`config.mk`:
```
export PLATFORM = asap7
export DESIGN_NAME = sort_net_pipe_flat
export DESIGN_NICKNAME = d
export VERILOG_FILES = /design/src/rtl/sort_net_pipe_if.sv /design/src/rtl/sort_net_pipe.sv /design/src/flat_wrapper.sv
export SDC_FILE = /design/constraint.sdc
export NUM_CORES = 1
export LEC_CHECK = 0
export BUFFER_PORTS_ARGS = -buffer_cell BUFx2_ASAP7_75t_R
export CORE_MARGIN = 2.5
export CORE_UTILIZATION = 61
export CORNER = TC
export CTS_BUF_LIST = BUFx16f_ASAP7_75t_R
export DETAILED_ROUTE_END_ITERATION = 16
export PLACE_DENSITY = 0.83
export SYNTH_ARGS = -nofsm -noshare
export SYNTH_HDL_FRONTEND = slang
export SYNTH_SLANG_ARGS = --single-unit
```
`constraint.sdc`:
```
# times in ps, capacitances in fF
create_clock -name clk -period 435 [get_ports clk]
set_input_delay 21.75 -clock clk [delete_from_list [all_inputs] [get_ports clk]]
set_output_delay 21.75 -clock clk [all_outputs]
set_load 1 [all_outputs]
```
`src/rtl/sort_net_pipe_if.sv`:
```
// Valid/ready bundle for sort_net_pipe: input vector with mode bit, sorted output vector.
// With SORT_INDEX_EN defined it also carries dout_idx, the original lane of each output lane.
interface sort_net_pipe_if #(
   parameter int N = 4,
   parameter int W = 8
);
   logic           in_valid;
   logic           in_ready;
   logic           in_desc;
   logic [N*W-1:0] din;
   logic           out_valid;
   logic           out_ready;
   logic [N*W-1:0] dout;
`ifdef SORT_INDEX_EN
   logic [N*4-1:0] dout_idx;

   modport slave  (input  in_valid, in_desc, din, out_ready,
                   output in_ready, out_valid, dout, dout_idx);
   modport master (output in_valid, in_desc, din, out_ready,
                   input  in_ready, out_valid, dout, dout_idx);
`else
   modport slave  (input  in_valid, in_desc, din, out_ready,
                   output in_ready, out_valid, dout);
   modport master (output in_valid, in_desc, din, out_ready,
                   input  in_ready, out_valid, dout);
`endif
endinterface

```
`src/rtl/sort_net_pipe.sv`:
```
// Fully pipelined bitonic sorter for N unsigned W-bit lanes, one compare-exchange layer per stage.
// Optional SORT_INDEX_EN: carries a 4-bit original-lane tag per element and drives dout_idx.
module sort_net_pipe #(
   parameter int N = 4,
   parameter int W = 8
) (
   input  logic           clk,
   input  logic           rst_n,
   sort_net_pipe_if.slave sort_io
);
   localparam int LOG2N  = $clog2(N);
   localparam int STAGES = LOG2N * (LOG2N + 1) / 2;
`ifdef SORT_INDEX_EN
   localparam int TAGW = 4;
   localparam int EW   = W + TAGW;
   // Tags are inverted in descending mode so equal values still leave in original lane order.
   localparam logic [EW-1:0] TIE_MASK = {{W{1'b0}}, {TAGW{1'b1}}};
`else
   localparam int EW = W;
   localparam logic [EW-1:0] TIE_MASK = '0;
`endif

   function automatic logic [EW-1:0] sort_key(input logic [EW-1:0] e, input logic desc);
      return e ^ (TIE_MASK & {EW{desc}});
   endfunction

   logic [EW-1:0]     in_elem [N];
   logic [EW-1:0]     lay_in  [STAGES][N];
   logic [EW-1:0]     lay_out [STAGES][N];
   logic [EW-1:0]     data_q  [STAGES][N];
   logic [EW-1:0]     data_d  [STAGES][N];
   logic [STAGES-1:0] lay_desc;
   logic [STAGES-1:0] up_valid;
   logic [STAGES-1:0] ld;
   logic [STAGES-1:0] valid_q;
   logic [STAGES-1:0] valid_d;

   for (genvar i = 0; i < N; i++) begin : g_in
`ifdef SORT_INDEX_EN
      assign in_elem[i] = {sort_io.din[i*W +: W], TAGW'(i)};
`else
      assign in_elem[i] = sort_io.din[i*W +: W];
`endif
   end

   // The mode of the vector in the last stage is never needed, so only STAGES-1 mode bits exist.
   if (STAGES > 1) begin : g_mode
      logic [STAGES-2:0] desc_q;
      logic [STAGES-2:0] desc_d;
      for (genvar s = 0; s < STAGES - 1; s++) begin : g_bit
         assign desc_d[s] = ld[s] ? lay_desc[s] : desc_q[s];
      end
      always_ff @(posedge clk or negedge rst_n) begin
         if (!rst_n) desc_q <= '0;
         else        desc_q <= desc_d;
      end
   end

   for (genvar s = 0; s < STAGES; s++) begin : g_stage
      if (s == 0) begin : g_head
         assign up_valid[s] = sort_io.in_valid;
         assign lay_desc[s] = sort_io.in_desc;
         for (genvar i = 0; i < N; i++) begin : g_lane
            assign lay_in[s][i] = in_elem[i];
         end
      end else begin : g_body
         assign up_valid[s] = valid_q[s-1];
         assign lay_desc[s] = g_mode.desc_q[s-1];
         for (genvar i = 0; i < N; i++) begin : g_lane
            assign lay_in[s][i] = data_q[s-1][i];
         end
      end
      // A stage may load whenever any stage at or below it holds a bubble (bubble collapse).
      assign ld[s]      = sort_io.out_ready | ~(&valid_q[STAGES-1:s]);
      assign valid_d[s] = ld[s] ? up_valid[s] : valid_q[s];
      for (genvar i = 0; i < N; i++) begin : g_data
         assign data_d[s][i] = ld[s] ? lay_out[s][i] : data_q[s][i];
      end
   end

   for (genvar p = 1; p <= LOG2N; p++) begin : g_merge
      for (genvar q = p; q >= 1; q--) begin : g_layer
         localparam int S = p * (p - 1) / 2 + (p - q);
         localparam int K = 1 << p;
         localparam int J = 1 << (q - 1);
         for (genvar i = 0; i < N; i++) begin : g_lane
            if ((i ^ J) > i) begin : g_cx
               localparam int L  = i ^ J;
               localparam bit UP = ((i & K) == 0);
               logic [EW-1:0] key_a;
               logic [EW-1:0] key_b;
               logic          swap;
               assign key_a = sort_key(lay_in[S][i], lay_desc[S]);
               assign key_b = sort_key(lay_in[S][L], lay_desc[S]);
               // Lane i ends up with the smaller key when the block direction matches ascending.
               assign swap  = (UP != lay_desc[S]) ? (key_a > key_b) : (key_a < key_b);
               assign lay_out[S][i] = swap ? lay_in[S][L] : lay_in[S][i];
               assign lay_out[S][L] = swap ? lay_in[S][i] : lay_in[S][L];
            end
         end
      end
   end

   // NOTE: data registers are reset as well, because the last stage is dout and must clear.
   always_ff @(posedge clk or negedge rst_n) begin
      if (!rst_n) begin
         valid_q <= '0;
         for (int s = 0; s < STAGES; s++) begin
            for (int i = 0; i < N; i++) begin
               data_q[s][i] <= '0;
            end
         end
      end else begin
         // NOTE: non-blocking so each stage samples its neighbour's pre-edge value.
         valid_q <= valid_d;
         data_q  <= data_d;
      end
   end

   assign sort_io.in_ready  = ld[0];
   assign sort_io.out_valid = valid_q[STAGES-1];
   for (genvar i = 0; i < N; i++) begin : g_out
      assign sort_io.dout[i*W +: W] = data_q[STAGES-1][i][EW-1 -: W];
`ifdef SORT_INDEX_EN
      assign sort_io.dout_idx[i*TAGW +: TAGW] = data_q[STAGES-1][i][TAGW-1:0];
`endif
   end
endmodule

```
`src/flat_wrapper.sv`:
```
// flat-port wrapper written by rule: the top's interface ports become plain ports
module sort_net_pipe_flat 
#(
   parameter int N = 4,
   parameter int W = 8
)
  (clk, rst_n, sort_io_in_valid, sort_io_in_desc, sort_io_din, sort_io_out_ready, sort_io_in_ready, sort_io_out_valid, sort_io_dout);
  sort_net_pipe_if #(.N(N), .W(W)) sort_io_i ();
  input  logic clk;
  input  logic rst_n;
  input wire logic [$bits(sort_io_i.in_valid)-1:0] sort_io_in_valid;
  input wire logic [$bits(sort_io_i.in_desc)-1:0] sort_io_in_desc;
  input wire logic [$bits(sort_io_i.din)-1:0] sort_io_din;
  input wire logic [$bits(sort_io_i.out_ready)-1:0] sort_io_out_ready;
  output wire logic [$bits(sort_io_i.in_ready)-1:0] sort_io_in_ready;
  output wire logic [$bits(sort_io_i.out_valid)-1:0] sort_io_out_valid;
  output wire logic [$bits(sort_io_i.dout)-1:0] sort_io_dout;
  assign sort_io_i.in_valid = sort_io_in_valid;
  assign sort_io_i.in_desc = sort_io_in_desc;
  assign sort_io_i.din = sort_io_din;
  assign sort_io_i.out_ready = sort_io_out_ready;
  assign sort_io_in_ready = sort_io_i.in_ready;
  assign sort_io_out_valid = sort_io_i.out_valid;
  assign sort_io_dout = sort_io_i.dout;
  sort_net_pipe #(.N(N), .W(W)) u_core (.clk(clk), .rst_n(rst_n), .sort_io(sort_io_i));
endmodule
```
==> impl_metrics.yaml, run 1 <==
status:
  status: "finished clean"
layout:
  num-nets-final: 832
  postLayoutCellArea_um2: 113.5
  drive_gt1_share_pct: 34.71
  area_growth_pct: 12.19
  antenna-diode-count: 0
power_and_ir_drop:
  switching_power_uw: 550.7
  combPwrFrac_pct: 41.9
  p_int_uw: 850.0
  clkPwrFrac_pct: 17.5
  power_density_nw_per_um2: 12340
  netSwitchingFraction_pct: 39.31
  sequentialPowerShare_pct: 40.7
  power.ir.vdd_worst_uv: 3754
  p_leak_uw: 0.06902
placed_design:
  io_buffers: 70
  place_ws_ps: 52.58
  place_area_um2: 110.1
  gp_congestion: 0.5714
  hpwl_um: 1618
die:
  row_count: 46
  die_area_um2: 319.6
  initial_core_util_pct: 63.64
  core_um2: 159.0
  ios: 71
  die_y_um: 17.88
  die_w_um: 17.88
yosys:
  synth_ff_type: "DFFASRHQNx1"
  yosysTopAreaCellShare_pct: 37.85
  ys_ff_latch: 101
  synth.yosys.warnings: 1
  syn_area_per_cell_um2: 0.1571
  synth_top_cells_by_area: "DFFASRHQNx1, AOI221x1, OA211x2"
  synth.distinct_cells: 36
  synthArstFlopShare_pct: 100.0
  synth_seq_area_share_pct: 37.85
  syn_inst: 644
  synth_top_cell_by_area: "DFFASRHQNx1"
  syn_area_um2: 101.2
clock_tree:
  clk_pin_slew_ps: 13
  clk_latency_ps: 50
  ctsHoldBuffers: 3
  h-tree-depth: 3
  ctsResizeCount: 0
  cts_tree: "built"
  post_cts.repair.setup_buffers: 0
  cts_buffers: 9
  clock-sinks: 101
  cts-root-buf: "BUFx16f"
  clockBufferDepth: 2
grt:
  grtUsageTotal_pct: 7.885
  grt_pass1_vias: 6323
  grt_pass1_wl_um: 3313
  grt_max_degree: 53
  overflow: 0
drt:
  wl_m4_um: 246
  dr.pass1.iters: 4
  wl_m2_um: 752
  vias_per_cell: 8.037
  dr.max_layer_used: "M5"
  dr.first_iter.drc_count: 253
  drtAntennaViolNets: 0
  vias: 7153
  drc: 0
  post_drt_wl_per_cell_um: 2.385
  wl_um: 2123
  m3WireLength_um: 1054
worst_setup_path:
  arrival_ps: 419
  crit_path_max_fanout: 17
  worst-r2r-setup-slack_ps: 40
  path_class: "register to register"
  critPathSlowestCell: "DFFASRHQNx1"
  crit_chain: "XOR2x2 > AO211x2 > AO221x1 > AOI221x1 > NOR3x1 > NOR3x2 > AOI221x1"
  crit_top_cell: "AOI221x1"
  endpoint_kind: "register"
  required_ps: 458
  setup.worst_path.start_class: "register"
  slowest_delay_ps: 79
  reg2reg_depth: 7
worst_hold_path:
  hold_path_class: "primary input to register"
  min-delay-start: "sort_io_din[5]"
timing:
  setup_viol: 0
  skew_ps: 4.759
  slew_violations: 0
  hold_viol_final: 0
  grt_setup_unrepaired: "no"
  fin_ws_ps: 39.58
  tightest_slew_ps: 245.0
  setup_tns_ps: 0
  maxSlewHeadroom_pct: 23.45
  fmaxAchievable_ghz: 2.529
  finalCritPeriodShare_pct: 90.90
  min_period_ps: 395.4
run:
  drv_cap: 0
## worst min-delay path by stage
stage	depth (start not counted)	slack [ps]	end
finish	3	2	register
global route	3	2	register
CTS	3	0.4	register
detailed placement	2	49	u_core.valid_q[0]$_DFFE_PN0P_
global placement	1	49	u_core.sort_io.dout[2]$_DFFE_PN0P_
floorplan	0	0.6	asynchronous set/reset pin
## sequential cells by signal (all words and copies together) (netlist names)
| register | cells |
|---|---|
| u_core.g_merge.g_layer.g_lane.g_cx.key_a | 32 |
| u_core.g_merge.g_layer.g_lane.g_cx.key_b | 32 |
| u_core.sort_io.dout | 32 |
| u_core.valid_q | 3 |
| u_core.g_mode.desc_q | 2 |
## cell type report
type	instances	area (um2)
tie	101	4.418
multi-input combinational	393	53.80
sequential	101	38.29
fill	734	45.46
tap	92	2.683
timing repair buffer	87	6.678
clock buffer	9	2.887
clock inverter	5	0.2770
inverter	102	4.461
## synth_stat cells (all sizes together) (5+ instances only)
library cell,instances
BUF,47
AOI221,71
AO22,5
AO221,12
AND3,5
XNOR2,16
OA22,6
NOR2,7
NOR3,8
OR2,8
XOR2,23
DFFASRHQN,101
INV,102
NAND2,44
OAI21,5
AOI22,35
OA21,38
AO21,7
OA211,77
## power groups by stage
stage               clock network, uW  registers (uW)  logic [uW]
finish                            245             569         586
global route                      256             578         619
CTS                               246             567         587
detailed placement                  0             570         586
global placement                    0             569         573
floorplan                           0             537         529
## per-layer routing
layer / up-vias / track usage, %
M4: 60 / 2.493
M6: 0 / 0
M7: - / 0
M2: 3979 / 17.52
M1: 2584 / -
M5: 0 / 2.350
M3: 530 / 15.93
## placed cells by master, fill, tap and decap left out, drive strengths merged, types with 5 or more instances in the layout
master     netlist  layout
XOR2            23      23
OA22             6       6
OAI21            5       5
AO21             7       7
AO221           12      12
AO22             5       5
AOI22           35      35
OR2              8       8
OA211           77      77
NOR2             7       7
BUF             47      96
DFFASRHQN      101     101
XNOR2           16      16
AND3             5       5
OA21            38      38
INV            102     107
AOI221          71      71
NOR3             8       8
NAND2           44      44
TIEHI            1     101
## metrics by stage
stage	total power [uW]	hold slack [ps]	util, %	std cells
after CTS	1400	0.4116	71.40	890
after floorplan	1066	0.5873	-	744
final	1401	2.082	71.40	890
after global routing	1452	1.571	71.40	890
after global placement	1141	48.91	69.27	873
after detailed placement	1157	49.17	69.27	873
## critical path: cells and delay by family (launching register included)
kind	cells	cell delay, ps
xor gates and xnor gates	1	46
DFF	1	79
AOI/OAI and AO/OA	4	101
and+or+nand+nor	2	137
## logic make-up (layout without fill, tap and decap cells)
group,count (synthesis),count (layout),synth area share (%)
AO/OA/AOI/OAI,264,264,37.75
XOR/XNOR,39,39,6.212
adder cells (fa/ha/maj),4,4,0.5189
buffers and inverters,149,203,8.922
flip-flops,101,101,37.85
other,1,101,0.04324
AND/OR/NAND/NOR,86,86,8.706
No activity file was read; power rests on OpenSTA's default activity.
==> inputs of run 2 (changes only) <==
--- a/config.mk
+++ b/config.mk
@@ -11,7 +11,7 @@
 export CORNER = TC
 export CTS_BUF_LIST = BUFx16f_ASAP7_75t_R
 export DETAILED_ROUTE_END_ITERATION = 16
-export PLACE_DENSITY = 0.83
+export PLACE_DENSITY = 0.86
 export SYNTH_ARGS = -nofsm -noshare
 export SYNTH_HDL_FRONTEND = slang
 export SYNTH_SLANG_ARGS = --single-unit
==> impl_metrics.yaml, run 2 (synthesized netlist as in run 1, its figures left out) <==
power_and_ir_drop:
  power_density_nw_per_um2: 12370
  power.ir.vdd_worst_uv: 3921
  p_leak_uw: 0.06880
timing:
  setup_viol: 0
  hold-worst-slack_ps: 1.460
  slew_violations: 0
  grt_setup_unrepaired: "no"
  fin_ws_ps: 35.52
  maxSlewHeadroom_pct: 26.21
  setup_tns_ps: 0
  fmaxAchievable_ghz: 2.503
  min_period_ps: 399.5
  tightest_slew_ps: 236.1
  finalCritPeriodShare_pct: 91.83
  hold_viol_final: 0
  skew_ps: 5.020
placed_design:
  io_buffers: 70
  hpwl_um: 1629
  gp_congestion: 0.6019
  place_area_um2: 110.0
  place_ws_ps: 50.27
drt:
  vias_per_cell: 8.149
  drc: 0
  wl_um: 2145
  drtAntennaViolNets: 0
  vias: 7253
  dr.pass1.iters: 6
  dr.first_iter.drc_count: 372
  post_drt_wl_per_cell_um: 2.410
die:
  die_y_um: 17.88
  die_area_um2: 319.6
  die_w_um: 17.88
  initial_core_util_pct: 63.64
  row_count: 46
  core_um2: 159.0
  ios: 71
clock_tree:
  h-tree-depth: 3
  clock-sinks: 101
  cts-root-buf: "BUFx16f"
  ctsResizeCount: 0
  clk_latency_ps: 50
  clockBufferDepth: 2
  clk_pin_slew_ps: 13
  cts_tree: "built"
  cts_buffers: 9
layout:
  layout_common_cells: "INVx1, DFFASRHQNx1, TIEHIx1, OA211x2, BUFx2"
  antenna-diode-count: 0
  postLayoutCellArea_um2: 113.4
  fin_util_pct: 71.33
  num-nets-final: 831
  filler_cell_count: 732
  area_growth_pct: 12.08
  layout_commonest_cell: "INVx1"
  drive_gt1_share_pct: 34.71
worst_setup_path:
  reg2reg_depth: 7
  endpoint_kind: "register"
  worst-r2r-setup-slack_ps: 36
  required_ps: 458
  crit_path_max_fanout: 17
  setup.worst_path.start_class: "register"
  arrival_ps: 423
  path_class: "register to register"
worst_hold_path:
  hold_path_depth: 3
  hold_path_class: "primary input to register"
  min-delay-start: "sort_io_din[13]"
run:
  drv_cap: 0
status:
  status: "finished clean"
grt:
  grt_pass1_vias: 6342
  grtUsageTotal_pct: 7.847
  grt_pass1_wl_um: 3308
  grt_max_degree: 54
  overflow: 0
[run 2: changes by cell type in the layout (fill, tap and decap cells not counted), sizes merged]
| cell | previous run | this run |
|---|---|---|
| BUF | 96 | 95 |
| INV | 107 | 108 |
[run 2: routing by layer]
metal	vias to the layer above	routed length, um	global-route usage (%)
M7	-	0	0
M4	65	255	2.675
M2	4037	741	17.04
M3	570	1057	15.70
M5	2	90	2.800
M1	2579	-	-
M6	0	0	0
[run 2: metrics by stage]
step | power, uW | std cells
after global routing | 1448 | 890
after floorplan | 1066 | 744
final | 1402 | 890
after CTS | 1400 | 890
after detailed placement | 1154 | 872
after global placement | 1136 | 872
[run 2: layout make-up]
type	count	area, um2	area share, %
clock buffer	9	2.887	2.546
timing repair buffer	86	6.532	5.761
tap	92	2.683	2.366
sequential	101	38.29	33.77
clock inverter	6	0.3062	0.2701
inverter	102	4.461	3.935
multi-input combinational	393	53.80	47.45
tie	101	4.418	3.897
[run 2: report_power, final]
part / internal [uW] / switching, uW / leakage [uW]
combinational: 286 / 299 / 0.0452
sequential: 417 / 154 / 0.0188
clock: 145 / 102 / 0.00483
[run 2: timing repair]
| action | CTS | global route |
|---|---|---|
| hold endpoints to repair | 9 | 0 |
| hold buffers | 3 | 0 |
| setup buffers | 0 | 0 |
[run 2: how the worst max path moves through the flow]
| stage | start | to | slack [ps] |
|---|---|---|---|
| floorplan | register | register | 76 |
| global placement | register | u_core.sort_io.dout[5]$_DFFE_PN0P_ | 60 |
| detailed placement | register | register | 50 |
| CTS | register | u_core.sort_io.dout[5]$_DFFE_PN0P_ | 45 |
| global route | register | register | 23 |
| finish | register | register | 36 |
[run 2: critical path: stages, from the launching register on]
cell	delay, ps
DFFASRHQNx1	79
XOR2x2	46
AO211x2	26
AO221x1	26
AOI221x1	23
NOR3x1	68
NOR3x2	73
AOI221x1	27
==> inputs of run 3 (changes only) <==
--- a/config.mk
+++ b/config.mk
@@ -6,10 +6,11 @@
 export NUM_CORES = 1
 export LEC_CHECK = 0
 export BUFFER_PORTS_ARGS = -buffer_cell BUFx2_ASAP7_75t_R
+export CAP_MARGIN = 5
 export CORE_MARGIN = 2.5
 export CORE_UTILIZATION = 61
 export CORNER = TC
-export CTS_BUF_LIST = BUFx16f_ASAP7_75t_R
+export CTS_BUF_LIST = BUFx8_ASAP7_75t_R BUFx16f_ASAP7_75t_R
 export DETAILED_ROUTE_END_ITERATION = 16
 export PLACE_DENSITY = 0.86
 export SYNTH_ARGS = -nofsm -noshare
==> impl_metrics.yaml, run 3 (synthesized netlist as in run 1, its figures left out) <==
placed_design:
  io_buffers: 70
  hpwl_um: 1629
  gp_congestion: 0.6019
worst_setup_path:
  crit_buf_inv: 0
  critical_path_depth: 7
  arrival_ps: 432
  endpoint_kind: "register"
  worst-r2r-setup-slack_ps: 37
  crit_family: "simple AND/OR/NAND/NOR gates"
  crit_path_max_fanout: 17
  crit_top_cell: "AOI221x1"
  reg2reg_depth: 7
  crit_chain: "XOR2x2 > AO211x2 > AO221x1 > AOI221x1 > NOR3x1 > NOR3x2 > AOI221x1"
  setup.worst_path.start_class: "register"
  critPathSlowestCell: "DFFASRHQNx1"
  slowest_delay_ps: 82
  required_ps: 468
  path_class: "register to register"
die:
  row_count: 46
  ios: 71
  initial_core_util_pct: 63.64
  core_um2: 159.0
  die_area_um2: 319.6
  die_y_um: 17.88
  die_w_um: 17.88
timing:
  skew_ps: 3.690
  tightest_slew_ps: 232.9
  finalCritPeriodShare_pct: 91.58
  min_period_ps: 398.4
  slew_violations: 0
  fmaxAchievable_ghz: 2.510
  hold_viol_final: 0
  grt_setup_unrepaired: "no"
  maxSlewHeadroom_pct: 27.23
  setup_viol: 0
  setup_tns_ps: 0
drt:
  dr.pass1.iters: 4
  m3WireLength_um: 1070
  post_drt_wl_per_cell_um: 2.346
  vias: 7425
  wl_m4_um: 259
  drc: 0
  wl_m2_um: 741
  wl_um: 2154
  vias_per_cell: 8.088
  dr.first_iter.drc_count: 448
  drtAntennaViolNets: 0
grt:
  grtUsageTotal_pct: 7.900
  grt.m3_usage_pct: 15.81
  grt_pass1_vias: 6426
  use_m2_pct: 17.29
  use_m4_pct: 2.736
  grt_max_degree: 54
  grt-busiest-layer: "M2"
  grt_pass1_wl_um: 3338
  overflow: 0
layout:
  drive_gt1_share_pct: 36.92
  antenna-diode-count: 0
  multiInputGateArea_um2: 53.80
  regArea_um2: 38.29
  layout_commonest_cell: "INVx1"
  area_growth_pct: 12.91
  layout_common_cells: "INVx1, DFFASRHQNx1, TIEHIx1, BUFx2, OA211x2"
  filler_cell_count: 724
  num-nets-final: 859
power_and_ir_drop:
  total_power_uw: 1325
  p_leak_uw: 0.06844
  power_density_nw_per_um2: 11600
  power.ir.vdd_worst_uv: 3780
clock_tree:
  cts-root-buf: "BUFx8"
  cts_tree: "built"
  clockBufferDepth: 2
  ctsResizeCount: 0
  h-tree-depth: 3
  clock-sinks: 101
  clk_latency_ps: 56
  clk_pin_slew_ps: 18
  cts_buffers: 9
status:
  status: "finished clean"
worst_hold_path:
  hold_path_class: "primary input to asynchronous set/reset pin"
run:
  drv_cap: 0
run 3: area by class of cell:
type,count,area share (%)
Tap cell,92,2.349
Sequential cell,101,33.52
Tie cell,101,3.868
Timing Repair Buffer,114,7.506
Clock buffer,10,1.532
Clock inverter,5,0.2170
Multi-Input combinational cell,393,47.10
Inverter,102,3.906
run 3: metal layers:
metal / vias up / part of all wire (%)
M1: 2635 / -
M2: 4116 / 34
M3: 610 / 50
M4: 62 / 12
M5: 2 / 3.8
M6: 0 / 0.093
M7: - / 0
run 3: how the worst min path moves through the flow:
stage                                              end  slack (ps)  cells past startpoint
finish              u_core.sort_io.dout[3]$_DFFE_PN0P_           1                      2
global route                                  register         0.6                      3
CTS                                           register        0.07                      3
detailed placement       u_core.valid_q[0]$_DFFE_PN0P_          49                      2
global placement    u_core.sort_io.dout[3]$_DFFE_PN0P_          48                      1
floorplan                   asynchronous set/reset pin         0.6                      0
run 3: per-stage QoR:
step	cell area, um2	setup WS (ps)	hold WS, ps	util [%]	cells
2_1_floorplan	105.5	76.02	0.5873	-	744
3_3_place_gp	110.0	60.44	48.13	69.18	872
3_5_place_dp	110.0	50.27	48.99	69.18	872
4_1_cts	114.2	46.83	0.06725	71.86	918
5_1_grt	114.2	24.79	0.5614	71.86	918
6_report	114.2	36.64	1.014	71.86	918
run 3: report_power, final:
group          switching (uW)  internal, uW
registers                 153           415
logic                     299           289
clock network            88.4          80.6
run 3: repair_timing:
action                    4_1_cts  5_1_grt
setup buffers                   0        0
hold buffers                   31        0
hold endpoints to repair       78        0
